## config.mk

```make
export PLATFORM = ihp-sg13g2
export DESIGN_NAME = wb_arbiter
export DESIGN_NICKNAME = d
export VERILOG_FILES = /design/src/rtl/wb_arbiter.sv
export SDC_FILE = /design/constraint.sdc
export NUM_CORES = 1
export LEC_CHECK = 0
export ABC_AREA = 1
export CAP_MARGIN = 20
export CORE_MARGIN = 17
export CORE_UTILIZATION = 45
export CTS_CLUSTER_SIZE = 7
export DETAILED_ROUTE_END_ITERATION = 6
export DONT_BUFFER_PORTS = 1
export PLACE_DENSITY_LB_ADDON = 0.08
export RECOVER_POWER = 100
export SLEW_MARGIN = 15
export SYNTH_ARGS = -nofsm -noshare
export SYNTH_HDL_FRONTEND = slang
export SYNTH_SLANG_ARGS = --single-unit
```

## constraint.sdc

```tcl
create_clock -name i_clk -period 2.3 [get_ports i_clk]
set_clock_uncertainty 0.05 [all_clocks]
set_input_delay 0.69 -clock i_clk [delete_from_list [all_inputs] [get_ports i_clk]]
set_output_delay 0.69 -clock i_clk [all_outputs]
set_load 0.05 [all_outputs]
```

## src/rtl/wb_arbiter.sv

```systemverilog
`default_nettype none
// ============================================================================
// Module      : wb_arbiter
// Description : Write-back arbiter for the register file write port. Merges
//               single-cycle ALU results with load returns, buffers loads
//               that lose arbitration, and tracks pending loads so decode
//               can stall on load-use / WAW hazards.
// Revision    : 1.0 - initial release
// ============================================================================
module wb_arbiter #(
  parameter int DEPTH = 2,
  parameter int XLEN  = 32
) (
  input  logic            i_clk,
  input  logic            i_rst,
  input  logic            i_alu_valid,
  input  logic [4:0]      i_alu_rd,
  input  logic [XLEN-1:0] i_alu_data,
  input  logic            i_ld_issue,
  input  logic [4:0]      i_ld_issue_rd,
  input  logic            i_ld_valid,
  output logic            o_ld_ready,
  input  logic [4:0]      i_ld_rd,
  input  logic [XLEN-1:0] i_ld_data,
  input  logic [4:0]      i_chk_rs1,
  input  logic [4:0]      i_chk_rs2,
  input  logic [4:0]      i_chk_rd,
  output logic            o_hazard,
  output logic            o_wb_en,
  output logic [4:0]      o_wb_rd,
  output logic [XLEN-1:0] o_wb_data,
  output logic            o_busy
);

  localparam int PW = (DEPTH > 1) ? $clog2(DEPTH) : 1;
  localparam int CW = $clog2(DEPTH) + 1;
  localparam logic [CW-1:0] c_FULL = CW'(DEPTH);

  // Load-return buffer storage (no reset needed: validity is tracked by count)
  logic [4:0]      r_buf_rd   [DEPTH];
  logic [XLEN-1:0] r_buf_data [DEPTH];
  logic [PW-1:0]   r_wr_ptr;
  logic [PW-1:0]   r_rd_ptr;
  logic [CW-1:0]   r_count;
  logic [31:0]     r_pending;
  logic            r_wb_en;
  logic [4:0]      r_wb_rd;
  logic [XLEN-1:0] r_wb_data;

  logic            w_empty;
  logic            w_ld_acc;
  logic            w_pop;
  logic            w_bypass;
  logic            w_push;
  logic            w_ld_write;
  logic [4:0]      w_wr_rd;
  logic [XLEN-1:0] w_wr_data;
  logic            w_wr_en;
  logic [31:0]     w_pend_nxt;

  // Ready depends only on the pre-pop count, so a full buffer refuses even if it pops this cycle
  assign o_ld_ready = ~i_rst & (r_count != c_FULL);
  assign w_empty    = (r_count == '0);
  assign w_ld_acc   = i_ld_valid & o_ld_ready;
  assign w_pop      = ~i_alu_valid & ~w_empty;
  assign w_bypass   = w_ld_acc & ~i_alu_valid & w_empty;
  assign w_push     = w_ld_acc & ~w_bypass;
  assign w_ld_write = w_pop | w_bypass;

  // Write-port source select: ALU, then buffer head, then direct load return
  always_comb begin
    w_wr_rd   = i_ld_rd;
    w_wr_data = i_ld_data;
    if (i_alu_valid) begin
      w_wr_rd   = i_alu_rd;
      w_wr_data = i_alu_data;
    end else if (w_pop) begin
      w_wr_rd   = r_buf_rd[r_rd_ptr];
      w_wr_data = r_buf_data[r_rd_ptr];
    end
    w_wr_en = (i_alu_valid | w_ld_write) & (w_wr_rd != 5'd0);
  end

  // Scoreboard update: clear on a load write, set on issue; set wins on conflict
  always_comb begin
    w_pend_nxt = r_pending;
    if (w_ld_write) begin
      w_pend_nxt[w_wr_rd] = 1'b0;
    end
    if (i_ld_issue) begin
      w_pend_nxt[i_ld_issue_rd] = 1'b1;
    end
    w_pend_nxt[0] = 1'b0;
  end

  // Buffer payload write at the tail
  always_ff @(posedge i_clk) begin
    if (w_push) begin
      r_buf_rd[r_wr_ptr]   <= i_ld_rd;
      r_buf_data[r_wr_ptr] <= i_ld_data;
    end
  end

  // Buffer pointers, occupancy and scoreboard state
  always_ff @(posedge i_clk) begin
    if (i_rst) begin
      r_wr_ptr  <= '0;
      r_rd_ptr  <= '0;
      r_count   <= '0;
      r_pending <= '0;
    end else begin
      if (w_push) begin
        r_wr_ptr <= r_wr_ptr + PW'(1);
      end
      if (w_pop) begin
        r_rd_ptr <= r_rd_ptr + PW'(1);
      end
      r_count   <= r_count + CW'(w_push) - CW'(w_pop);
      r_pending <= w_pend_nxt;
    end
  end

  // Registered write port; rd/data hold their last value when no write occurs
  always_ff @(posedge i_clk) begin
    if (i_rst) begin
      r_wb_en   <= 1'b0;
      r_wb_rd   <= 5'd0;
      r_wb_data <= '0;
    end else begin
      r_wb_en <= w_wr_en;
      if (w_wr_en) begin
        r_wb_rd   <= w_wr_rd;
        r_wb_data <= w_wr_data;
      end
    end
  end

  assign o_wb_en   = r_wb_en;
  assign o_wb_rd   = r_wb_rd;
  assign o_wb_data = r_wb_data;
  assign o_hazard  = r_pending[i_chk_rs1] | r_pending[i_chk_rs2] | r_pending[i_chk_rd];
  assign o_busy    = (r_count != '0) | (|r_pending);

endmodule
`default_nettype wire

```

== Word-level counts from Yosys, hierarchy flattened ==
Memories as Yosys holds them, arrays and structs flattened. A register that Yosys moved wholly into a read port is not among the register bits.
Index checks and enable logic that the tools add are counted.
W data, S select, Z words.

* Add/sub/neg operators: 4
* Magnitude comparators: 7
* Equality and inequality tests: 1
* Multiplexer cells: 22
* Bitwise logic cells: 19
* Reductions and logical operators: 6

{| class="wikitable"
|+ Operator list
! operator !! count
|-
| $mux W32 || 4
|-
| $and A32 B32 Y32 || 1
|-
| $not A32 Y32 || 1
|-
| $or A32 B32 Y32 || 1
|-
| $reduce_or A32 Y1 || 1
|-
| $lt A5 B6 Y1 const B || 5
|-
| $bmux W1 S5 || 3
|-
| $mux W1 || 11
|-
| $demux W1 S5 || 2
|-
| $ge A5 B1 Y1 const B || 2
|-
| $mux W5 || 2
|-
| $and A1 B1 Y1 || 7
|-
| $or A1 B1 Y1 || 5
|-
| $reduce_bool A5 Y1 || 1
|-
| $not A1 Y1 || 4
|-
| $add A1 B1 Y1 const B || 2
|-
| $add A2 B1 Y2 || 1
|-
| $logic_and A1 B1 Y1 || 2
|-
| $logic_not A2 Y1 || 1
|-
| $ne A2 B2 Y1 const B || 1
|-
| $reduce_bool A2 Y1 || 1
|-
| $sub A2 B1 Y2 || 1
|}

* Register bits after elaboration: 74
* Bits in writable memories: 74
* Input bits: 99
* Output and inout bits: 41
* Word-level logic and storage cells: 69
* Memories kept: 2

{| class="wikitable"
|+ Memories
! name !! depth !! bits a word !! read ports !! clocked after Yosys merged registers in !! wr ports !! line !! text
|-
| r_buf_data || 2 || 32 || 1 || 1 || 1 || 41 || <nowiki>logic [XLEN-1:0] r_buf_data [DEPTH];</nowiki>
|-
| r_buf_rd || 2 || 5 || 1 || 1 || 1 || 40 || <nowiki>logic [4:0] r_buf_rd [DEPTH];</nowiki>
|}

== Depth between registers and ports, before layout ==
Gate-level depths: netlist of the first run.

* Word-level depth: 14
* Mapped depth: 15
* Depth with buffers taken out: 11

== Least setup slack after synthesis of the first run ==
Ideal clock, no wire load.

* Path type: input-to-output
* Start point: input i_chk_rs2[2]
* End point: output o_hazard
* Data arrival time: 1.760 ns
* Data required time: 1.560 ns
* Path slack: -0.200 ns
* Stages on the path: 10
* Path buffers: 2
* Path through: buf_1 inv_1 buf_1 nand2_1 nand3_1 a21oi_1 nand2b_1 nand3_1 nand2_1 nand3_1

* Longest elaborated chain between the ends: 4

{| class="wikitable"
|+ Ends and longest elaborated chain
! element !! line !! text
|-
| start, declared || 26 || <nowiki>input logic [4:0] i_chk_rs2,</nowiki>
|-
| $bmux W1 S5 || 141 || <nowiki>assign o_hazard = r_pending[i_chk_rs1] | r_pending[i_chk_rs2] | r_pending[i_chk_rd];</nowiki>
|-
| $mux W1 (implied by the code) || 141 ||
|-
| $or A1 B1 Y1 (2 in series) || 141 ||
|-
| end, declared || 28 || <nowiki>output logic o_hazard,</nowiki>
|}

No other way between the ends. The select of a mux whose other input is x is not followed.

== Worst setup path after layout of the first run ==
Same ends and word-level chain as after synthesis.

==> results of run 1 <==
==> stage by stage <==
stage          std cells  hold WS [ps]  power (uW)  worst slack [ps]  util (%)
2_1_floorplan       1295           213        5650              15.5         -
3_3_place_gp        1312           224        5930               121      49.4
3_5_place_dp        1312           224        5950               112      49.4
4_1_cts             1373           221        8970              69.3      54.1
5_1_grt             1373           246        9280              18.6      53.8
6_report            1373           229        8900               109      53.8
==> report_power, final <==
group          switching (uW)  internal, uW
logic                     695           403
clock network             919          2080
registers                 439          4370
total                    2050          6850
==> sequential cells by signal (all words and copies together), names as in the netlist, named ones only <==
| name | flops |
|---|---|
| r_buf_data | 64 |
| o_wb_data | 32 |
| r_pending | 31 |
| r_buf_rd | 10 |
| o_wb_rd | 5 |
| r_count | 2 |
| o_wb_en | 1 |
| r_rd_ptr | 1 |
| r_wr_ptr | 1 |
==> cell usage after synthesis (all sizes together) <==
library cell  number
inv               94
nor3              17
xnor2              1
nor2b              2
a21oi             83
tiehi              1
nand3            123
buf               71
dfrbpq           148
nand2b            17
nor4               6
a221oi            27
nor2              81
o21ai             96
nand2            379
nand4              2
==> layer usage <==
metal | up-vias | GRT usage, % | wire (um)
Metal2 | 3545 | 23.9 | 18000
Metal1 | 4168 | - | -
Metal3 | 175 | 16.4 | 16700
Metal4 | 0 | 0 | 923
Metal5 | - | 0 | 0
==> worst paths after layout <==
check / depth (start not counted) / slack [ps] / from / endpoint
max: 10 / 110 / i_chk_rs2[2] / o_hazard
min: 1 / 230 / r_rd_ptr$_SDFFE_PP0P_ / flop
max reg2reg: 11 / 480 / r_count[0]$_SDFF_PP0_ / o_wb_data[29]$_SDFFE_PP0P_
min reg2reg: 1 / 230 / r_rd_ptr$_SDFFE_PP0P_ / flop
==> logic make-up after synthesis <==
family          share of synthesized area, %
simple gates                            32.4
compound gates                          13.1
buf+inv                                 7.44
flops                                   47.0
xor+xnor                              0.0941
other cells                           0.0470
==> critical path: cells and delay by family <==
kind / cells / cell delay [ps]
buf+inv: 3 / 260
simple gates: 6 / 410
compound gates: 1 / 80
==> area by class of cell <==
type / count / area, sq um / area share (%)
Clock buffer: 49 / 1500 / 8.34
Clock inverter: 12 / 65.3 / 0.362
Inverter: 94 / 548 / 3.04
Multi-Input combinational cell: 834 / 6950 / 38.5
Sequential cell: 148 / 7250 / 40.2
Tie cell: 148 / 1070 / 5.95
Timing Repair Buffer: 88 / 655 / 3.63
==> repair_timing <==
action,CTS,global route
endpoints found under the setup margin,0,1
resized for setup,0,1
hold buffers,0,0
==> metrics.txt, run 1 <==
status=finished, violations left; failing checks=fanout limit; Clock Tree Buf Depth=3; register area share after synthesis=a little under half; Post-DP Area=16600 sq um; CP Class=in -> out; Core Rows=between 40 and 50; post-route cell area=~18000 sq um; die height=219 um; DRC=0; startpoint types=primary input; IO Pins=140; Top cell by count, worst path=nand3_1; pwr dens=around 500 nW/um^2; Final min period=2190 ps; share of the synthesized area in the top cell type=47.0%; maximum VDD drop=22.3 mV; clk slew on worst S/H paths=around 30 ps; crit-path max cell delay=120 ps; CTS H-tree lvls=5; DR iter-0 viols=383; area delta synth->final=16.9%; WL per Instance=25.9 um; core box area=33500 sq um; syn avg cell area=13.4 sq um; Tapcells=0; clock sink count=148; largest net degree at the start of global routing=41; clock latency on the worst-skew pair=370 ps; Max Transition Viols Final=0; max-cap violations=0; Lkg Pwr=about 1.0 uW; initial antenna violation count=0; Critical Path RT=1560 ps; Die ar.=48000 sq um; global-route wire length before repair=54300 um; Synthesis Warnings=1; RSZ-0062 raised after global routing=false; most common cell after layout, fill and taps aside=nand2_1; ranking of synthesized cells by area=dfrbpq_1 47%, nand2_1 18%, nand3_1 7.2%, o21ai_1 5.6%, a21oi_1 4.9%; leading cell types in the layout, fill and taps excluded=378 x nand2_1, 148 x dfrbpq_1, 148 x tiehi, 123 x nand3_1, 98 x inv_1; Setup Fix Bufs, Post-CTS=0; CTS tree=done; Yosys cell types=24; die width=219 um; Worst Path Arrival=about 1500 ps; hpwl dp=27400 um; Worst Tran Pin Value=340 ps; ratio of cells with drive above 1 in the final layout=5.54%; Port Buffer Count=0; Max-Slew Margin vs Limit=86.4%; fill cell count=1999; Total GRT Usage=approximately 9.9%; TNS Setup=0 ps; Cells after Synth=1148; global route overflow=0; WL final=35600 um; Worst Path Max Fanout=18; max-fanout violation count=1; mapped cell area=approximately 15000 sq um; Final Wtd Congestion=0.561; vias in the first global route=between 8k and 9k; crit path cell chain=inv_4 -> buf_2 -> nand2_1 -> nand3_1 -> a21oi_1 -> nand2b_1 -> nand3_1 -> nand2_1 -> nand3_1 -> buf_4; CTS root buffer=buf_8; worst hold path type=reg -> reg; Final setup viols=0; cell taking the most area after synthesis=dfrbpq_1; CTS buffer count=49; final hold violations=0; f_max=456 MHz; Starting Density=46.0%; Slowest-stage cell, CP=buf_4; final worst-path cycle share=95.3%; via count=7888; Critical Path Sink Type=primary output; Final nets=1462; Antenna diodes=0; Final ANT Viol Nets=0; TritonRoute pass-1 iters=5; post-synthesis register bit count=roughly 150; Vias/cell=5.75
Power figures use the tool's default switching activity.
==> inputs of run 2 (changes only) <==
--- a/config.mk
+++ b/config.mk
@@ -6,12 +6,12 @@
 export NUM_CORES = 1
 export LEC_CHECK = 0
 export ABC_AREA = 1
+export BUFFER_PORTS_ARGS = -buffer_cell sg13g2_buf_2
 export CAP_MARGIN = 20
 export CORE_MARGIN = 17
 export CORE_UTILIZATION = 45
 export CTS_CLUSTER_SIZE = 7
 export DETAILED_ROUTE_END_ITERATION = 6
-export DONT_BUFFER_PORTS = 1
 export PLACE_DENSITY_LB_ADDON = 0.08
 export RECOVER_POWER = 100
 export SLEW_MARGIN = 15
==> metrics.txt, run 2 (synthesized netlist as in run 1, its figures left out) <==
status=finished, violations left; failing checks=fanout limit; Critical Path RT=1560 ps (about the same); startpoint types=primary input; global-route wire length before repair=57800 um (+6.4%); Worst Path Max Fanout=6 (-12); Max Transition Viols Final=0 (unchanged); max-fanout violation count=1 (unchanged); Vias/cell=5.52 (-4.0%); Slowest-stage cell, CP=buf_8; NetSw=2150 uW (+4.7%); core box area=33500 sq um (unchanged); max reg flops=64 (unchanged); RSZ-0062 raised after global routing=true; Critical Path Sink Type=primary output; CTS root buffer=buf_8; crit-path max cell delay=120 ps (about the same); TritonRoute pass-1 iters=4 (-1); Starting Density=46.0% (unchanged); Final Wtd Congestion=0.570 (+1.6%); Most flops, register=r_buf_data; final hold violations=0 (unchanged); delay-heaviest family, CP=simple AND/OR/NAND/NOR gates; die width=219 um (unchanged); leading cell types in the layout, fill and taps excluded=375 x nand2_1, 148 x dfrbpq_1, 148 x tiehi, 131 x buf_1, 123 x nand3_1; clk slew on worst S/H paths=30 ps (about the same); Final Total Pwr=9090 uW (+2.2%); Max-Slew Margin vs Limit=76.6% (-9.9 points); Total GRT Usage=10.3% (+0.44 points); WL per Instance=24.3 um (-6.3%); Final ANT Viol Nets=0 (unchanged); ratio of cells with drive above 1 in the final layout=12.5% (+7.0 points); DRC=0 (unchanged); area delta synth->final=26.9%; most common cell after layout, fill and taps aside=nand2_1; hold bufs inserted after CTS=0 (unchanged); final worst-path cycle share=99.8% (+4.5 points); DR iter-0 viols=417 (+8.9%); vias in the first global route=8805 (+9.6%); CTS buffer count=49 (unchanged); largest net degree at the start of global routing=17 (-59%); Worst Tran Pin Value=588 ps (+248 ps); CTS tree=done; Final nets=1624 (+11%); clock share of power=33.1% (-0.6 points); Antenna diodes=0 (unchanged); maximum VDD drop=29.9 mV (+34%); Clock Tree Buf Depth=3 (unchanged); initial antenna violation count=0 (unchanged); Internal=6940 uW (+1.4%); f_max=436 MHz (-4.5%); sequential share of power=50.4% (-3.6 points); die height=219 um (unchanged); global route overflow=0 (unchanged); crit path cell chain=buf_8 -> buf_2 -> nand2_1 -> nand3_1 -> a21oi_1 -> nand2b_1 -> nand3_1 -> nand2_2 -> nand3_1 -> buf_8; CP Class=in -> out; Worst Path Arrival=1560 ps (+110 ps); pwr dens=464 nW/um^2 (-5.9%); TNS Setup=0 ps (unchanged); placed cell count=1474 (+12%); hpwl dp=29100 um (+6.2%); Port Buffer Count=139 (+139); Top cell by count, worst path=nand3_1; clock latency on the worst-skew pair=370 ps (about the same); Sw Ratio=23.6% (+0.57 points); Tapcells=0 (unchanged); WL final=37300 um (+4.7%); Final setup viols=0 (unchanged); max-cap violations=0 (unchanged); IO Pins=140 (unchanged); Buf/Inv on CP=3 (unchanged); hold slack=237 ps (+7.45 ps); Final min period=2300 ps (+104 ps); Die ar.=48000 sq um (unchanged); CTS H-tree lvls=5 (unchanged); clock sink count=148 (unchanged); worst hold path type=reg -> reg; Lkg Pwr=0.952 uW (-8.3%); Core Rows=48 (unchanged); Setup Fix Bufs, Post-CTS=0 (unchanged); via count=8469 (+7.4%); combinational share of power=16.5% (+4.2 points); final non-filler cell total=1535 (+12%)
==> run 2: power by group through the flow <==
stage               Sequential (uW)  Combinational (uW)  Clock (uW)
global route                   4640                1680        3160
global placement               4610                1510           0
detailed placement             4620                1530           0
CTS                            4600                1550        3040
finish                         4590                1500        3010
floorplan                      4760                 896           0
==> run 2: through the flow <==
stage / area (sq um) / setup WS (ps) / util [%]
final: 19600 / 4.91 / 58.4
after global routing: 19600 / -53.5 / 58.4
after CTS: 19700 / 13.7 / 58.7
after detailed placement: 18100 / -3.97 / 54.0
after global placement: 18100 / -11.5 / 54.0
after floorplan: 16600 / 15.5 / -
==> run 2: cell type report <==
class / count / area, sq um
Clock inverter: 12 / 65.3
Clock buffer: 49 / 1500
Timing Repair Buffer: 250 / 2160
Inverter: 94 / 559
Fill cell: 1970 / 13900
Tie cell: 148 / 1070
Sequential cell: 148 / 7250
Multi-Input combinational cell: 834 / 6970
==> run 2: worst reg2reg max path: stages (launching register included) <==
cell and delay, ps:
dfrbpq_1 260, inv_1 200, nand2_1 70, nand2_1 50, nand2_1 40, nand3_1 140
nor2_2 110, nand3_1 120, buf_1 210, buf_1 200, buf_1 130, nand3_1 50
nand2_1 50, nor2_1 80
==> run 2: per-layer routing <==
metal	track usage, %	vias to the layer above	wire length (um)
Metal1	-	4484	-
Metal2	24.8	3833	19200
Metal4	0.0731	2	864
Metal3	17.2	150	17200
Metal5	0	-	12
==> run 2: repair_timing <==
action                     4_1_cts  5_1_grt
pin swaps                        0        9
gates cloned                     0        0
setup endpoints to repair        1        2
gates resized for setup          1       22
==> run 2: worst paths after layout <==
kind / from / to / slack (ps) / cells past startpoint
worst max-delay path: i_chk_rs2[2] / o_hazard / 5 / 10
worst min-delay path: r_rd_ptr$_SDFFE_PP0P_ / flop / 240 / 1
worst max register to register: flop / o_wb_data[13]$_SDFFE_PP0P_ / 400 / 13
worst min register to register: r_rd_ptr$_SDFFE_PP0P_ / flop / 240 / 1
==> inputs of run 3 (changes only) <==
--- a/config.mk
+++ b/config.mk
@@ -6,7 +6,7 @@
 export NUM_CORES = 1
 export LEC_CHECK = 0
 export ABC_AREA = 1
-export BUFFER_PORTS_ARGS = -buffer_cell sg13g2_buf_2
+export BUFFER_PORTS_ARGS = -buffer_cell sg13g2_buf_4
 export CAP_MARGIN = 20
 export CORE_MARGIN = 17
 export CORE_UTILIZATION = 45
@@ -14,7 +14,7 @@
 export DETAILED_ROUTE_END_ITERATION = 6
 export PLACE_DENSITY_LB_ADDON = 0.08
 export RECOVER_POWER = 100
-export SLEW_MARGIN = 15
+export SLEW_MARGIN = 20
 export SYNTH_ARGS = -nofsm -noshare
 export SYNTH_HDL_FRONTEND = slang
 export SYNTH_SLANG_ARGS = --single-unit
==> metrics.txt, run 3 (synthesized netlist as in run 1, its figures left out) <==
global route overflow=0 (unchanged); Max-Slew Margin vs Limit=84.7% (+8.2 points); Most flops, register=r_buf_data; largest net degree at the start of global routing=17 (unchanged); Final Wtd Congestion=0.581 (+1.9%); status=finished, violations left; global-route wire length before repair=58100 um (+0.56%); clock latency on the worst-skew pair=370 ps (about the same); CTS buffer count=49 (unchanged); WL final=37100 um (-0.40%); Routed Metal2 length=18400 um (-3.8%); Vias/cell=5.57 (+0.87%); initial antenna violation count=0 (unchanged); max-fanout violation count=1 (unchanged); max-cap violations=0 (unchanged); Worst Tran Pin Value=383 ps (-204 ps); Core Rows=48 (unchanged); IO Pins=140 (unchanged); Die ar.=48000 sq um (unchanged); startpoint types=primary input; die width=219 um (unchanged); hpwl dp=28900 um (-0.75%); Hold Path Cell Cnt=1 (unchanged); fill cell count=1929 (-2.1%); Lkg Pwr=0.930 uW (-2.3%); failing checks=fanout limit; Metal3 Routed Length=17100 um (-0.64%); via count=8543 (+0.87%); Metal4 routed WL=1560 um (+80%); Max Transition Viols Final=0 (unchanged); R2R depth=11 (-2); most common cell after layout, fill and taps aside=nand2_1; area delta synth->final=31.3%; TritonRoute pass-1 iters=5 (+1); Final setup viols=0 (unchanged); Total GRT Usage=10.4% (+0.044 points); hold bufs inserted after CTS=0 (unchanged); Critical Path RT=1560 ps (about the same); Final ANT Viol Nets=0 (unchanged); Critical Path Sink Type=primary output; final design utilization=60.4% (+2.0 points); CTS root buffer=buf_8; post-place setup slack=45.4 ps (+49.3 ps); maximum VDD drop=14.3 mV (-52%); FF+latch area=7250 sq um (unchanged); Final nets=1624 (unchanged); WL per Instance=24.2 um (-0.40%); vias in the first global route=8764 (-0.47%); Clock Tree Buf Depth=3 (unchanged); pwr dens=450 nW/um^2 (-3.0%); worst hold path type=reg -> reg; final worst-path cycle share=99.0% (-0.75 points); CTS tree=done; core box area=33500 sq um (unchanged); Worst Path Arrival=1540 ps (-20 ps); multi-input logic area=6970 sq um (about the same); Tapcells=0 (unchanged); final hold violations=0 (unchanged); leading cell types in the layout, fill and taps excluded=375 x nand2_1, 148 x dfrbpq_1, 148 x tiehi, 127 x buf_1, 123 x nand3_1; final setup margin=22.1 ps (+17.2 ps); Port Buffer Count=139 (unchanged); ratio of cells with drive above 1 in the final layout=12.8% (+0.33 points); clock sink count=148 (unchanged); f_max=439 MHz (+0.76%); CP Class=in -> out; CTS H-tree lvls=5 (unchanged); clk slew on worst S/H paths=20 ps (about the same); Starting Density=46.0% (unchanged); die height=219 um (unchanged); DR iter-0 viols=543 (+30%); Worst Path Max Fanout=6 (unchanged); top sig layer=Metal5; max reg flops=64 (unchanged); Antenna diodes=0 (unchanged); Final min period=2280 ps (-17.2 ps); DRC=0 (unchanged)
## run 3: cell count changes in the layout (fill, tap and decap cells not counted), sizes merged
cell | before | now
dlygate4sd2 | 0 | 1
buf | 299 | 298
## run 3: critical path, cell delays in order
cell and delay, ps:
buf_16 70, buf_8 70, nand2_1 40, nand3_1 100, a21oi_1 100, nand2b_1 90
nand3_1 90, nand2_1 60, nand3_1 120, buf_8 120
## run 3: what timing repair did
action                                  in CTS  in global routing
endpoints found under the setup margin       0                  1
resized for setup                            0                 42
setup buffers                                0                  2
## run 3: final timing paths
kind         slack, ps                          end                   from
min                230                         flop  r_rd_ptr$_SDFFE_PP0P_
min reg2reg        230                         flop  r_rd_ptr$_SDFFE_PP0P_
max reg2reg        390  r_buf_data[1][16]$_DFFE_PP_  r_count[0]$_SDFF_PP0_
max                 20                     o_hazard           i_chk_rs2[2]
## run 3: final cells by class
type	count	share of cell area, %
clock buffers	49	7.43
clock inverters	12	0.323
inverters	94	2.81
multi-input cells	834	34.4
flip-flops and latches	148	35.8
tie cells	148	5.30
repair buffers	250	13.9
## run 3: power breakdown
group / switching (uW) / internal (uW)
clock: 917 / 2080
combinational: 995 / 548
sequential: 219 / 4370
total: 2130 / 6990
## run 3: stage by stage
stage / hold WS, ps / area [sq um] / power [uW] / TNS [ps] / instances
after floorplan: 213 / 16600 / 5650 / 0 / 1295
after global routing: 244 / 20300 / 9520 / -10.8 / 1535
after global placement: 226 / 18900 / 6220 / 0 / 1471
final: 233 / 20300 / 9120 / 0 / 1535
after detailed placement: 226 / 18900 / 6250 / 0 / 1472
after CTS: 237 / 20500 / 9270 / 0 / 1533
## run 3: metal layers
metal | GRT usage [%] | up-vias
Metal5 | 0 | -
Metal4 | 0.493 | 2
Metal3 | 16.9 | 217
Metal2 | 25.0 | 3831
Metal1 | - | 4493
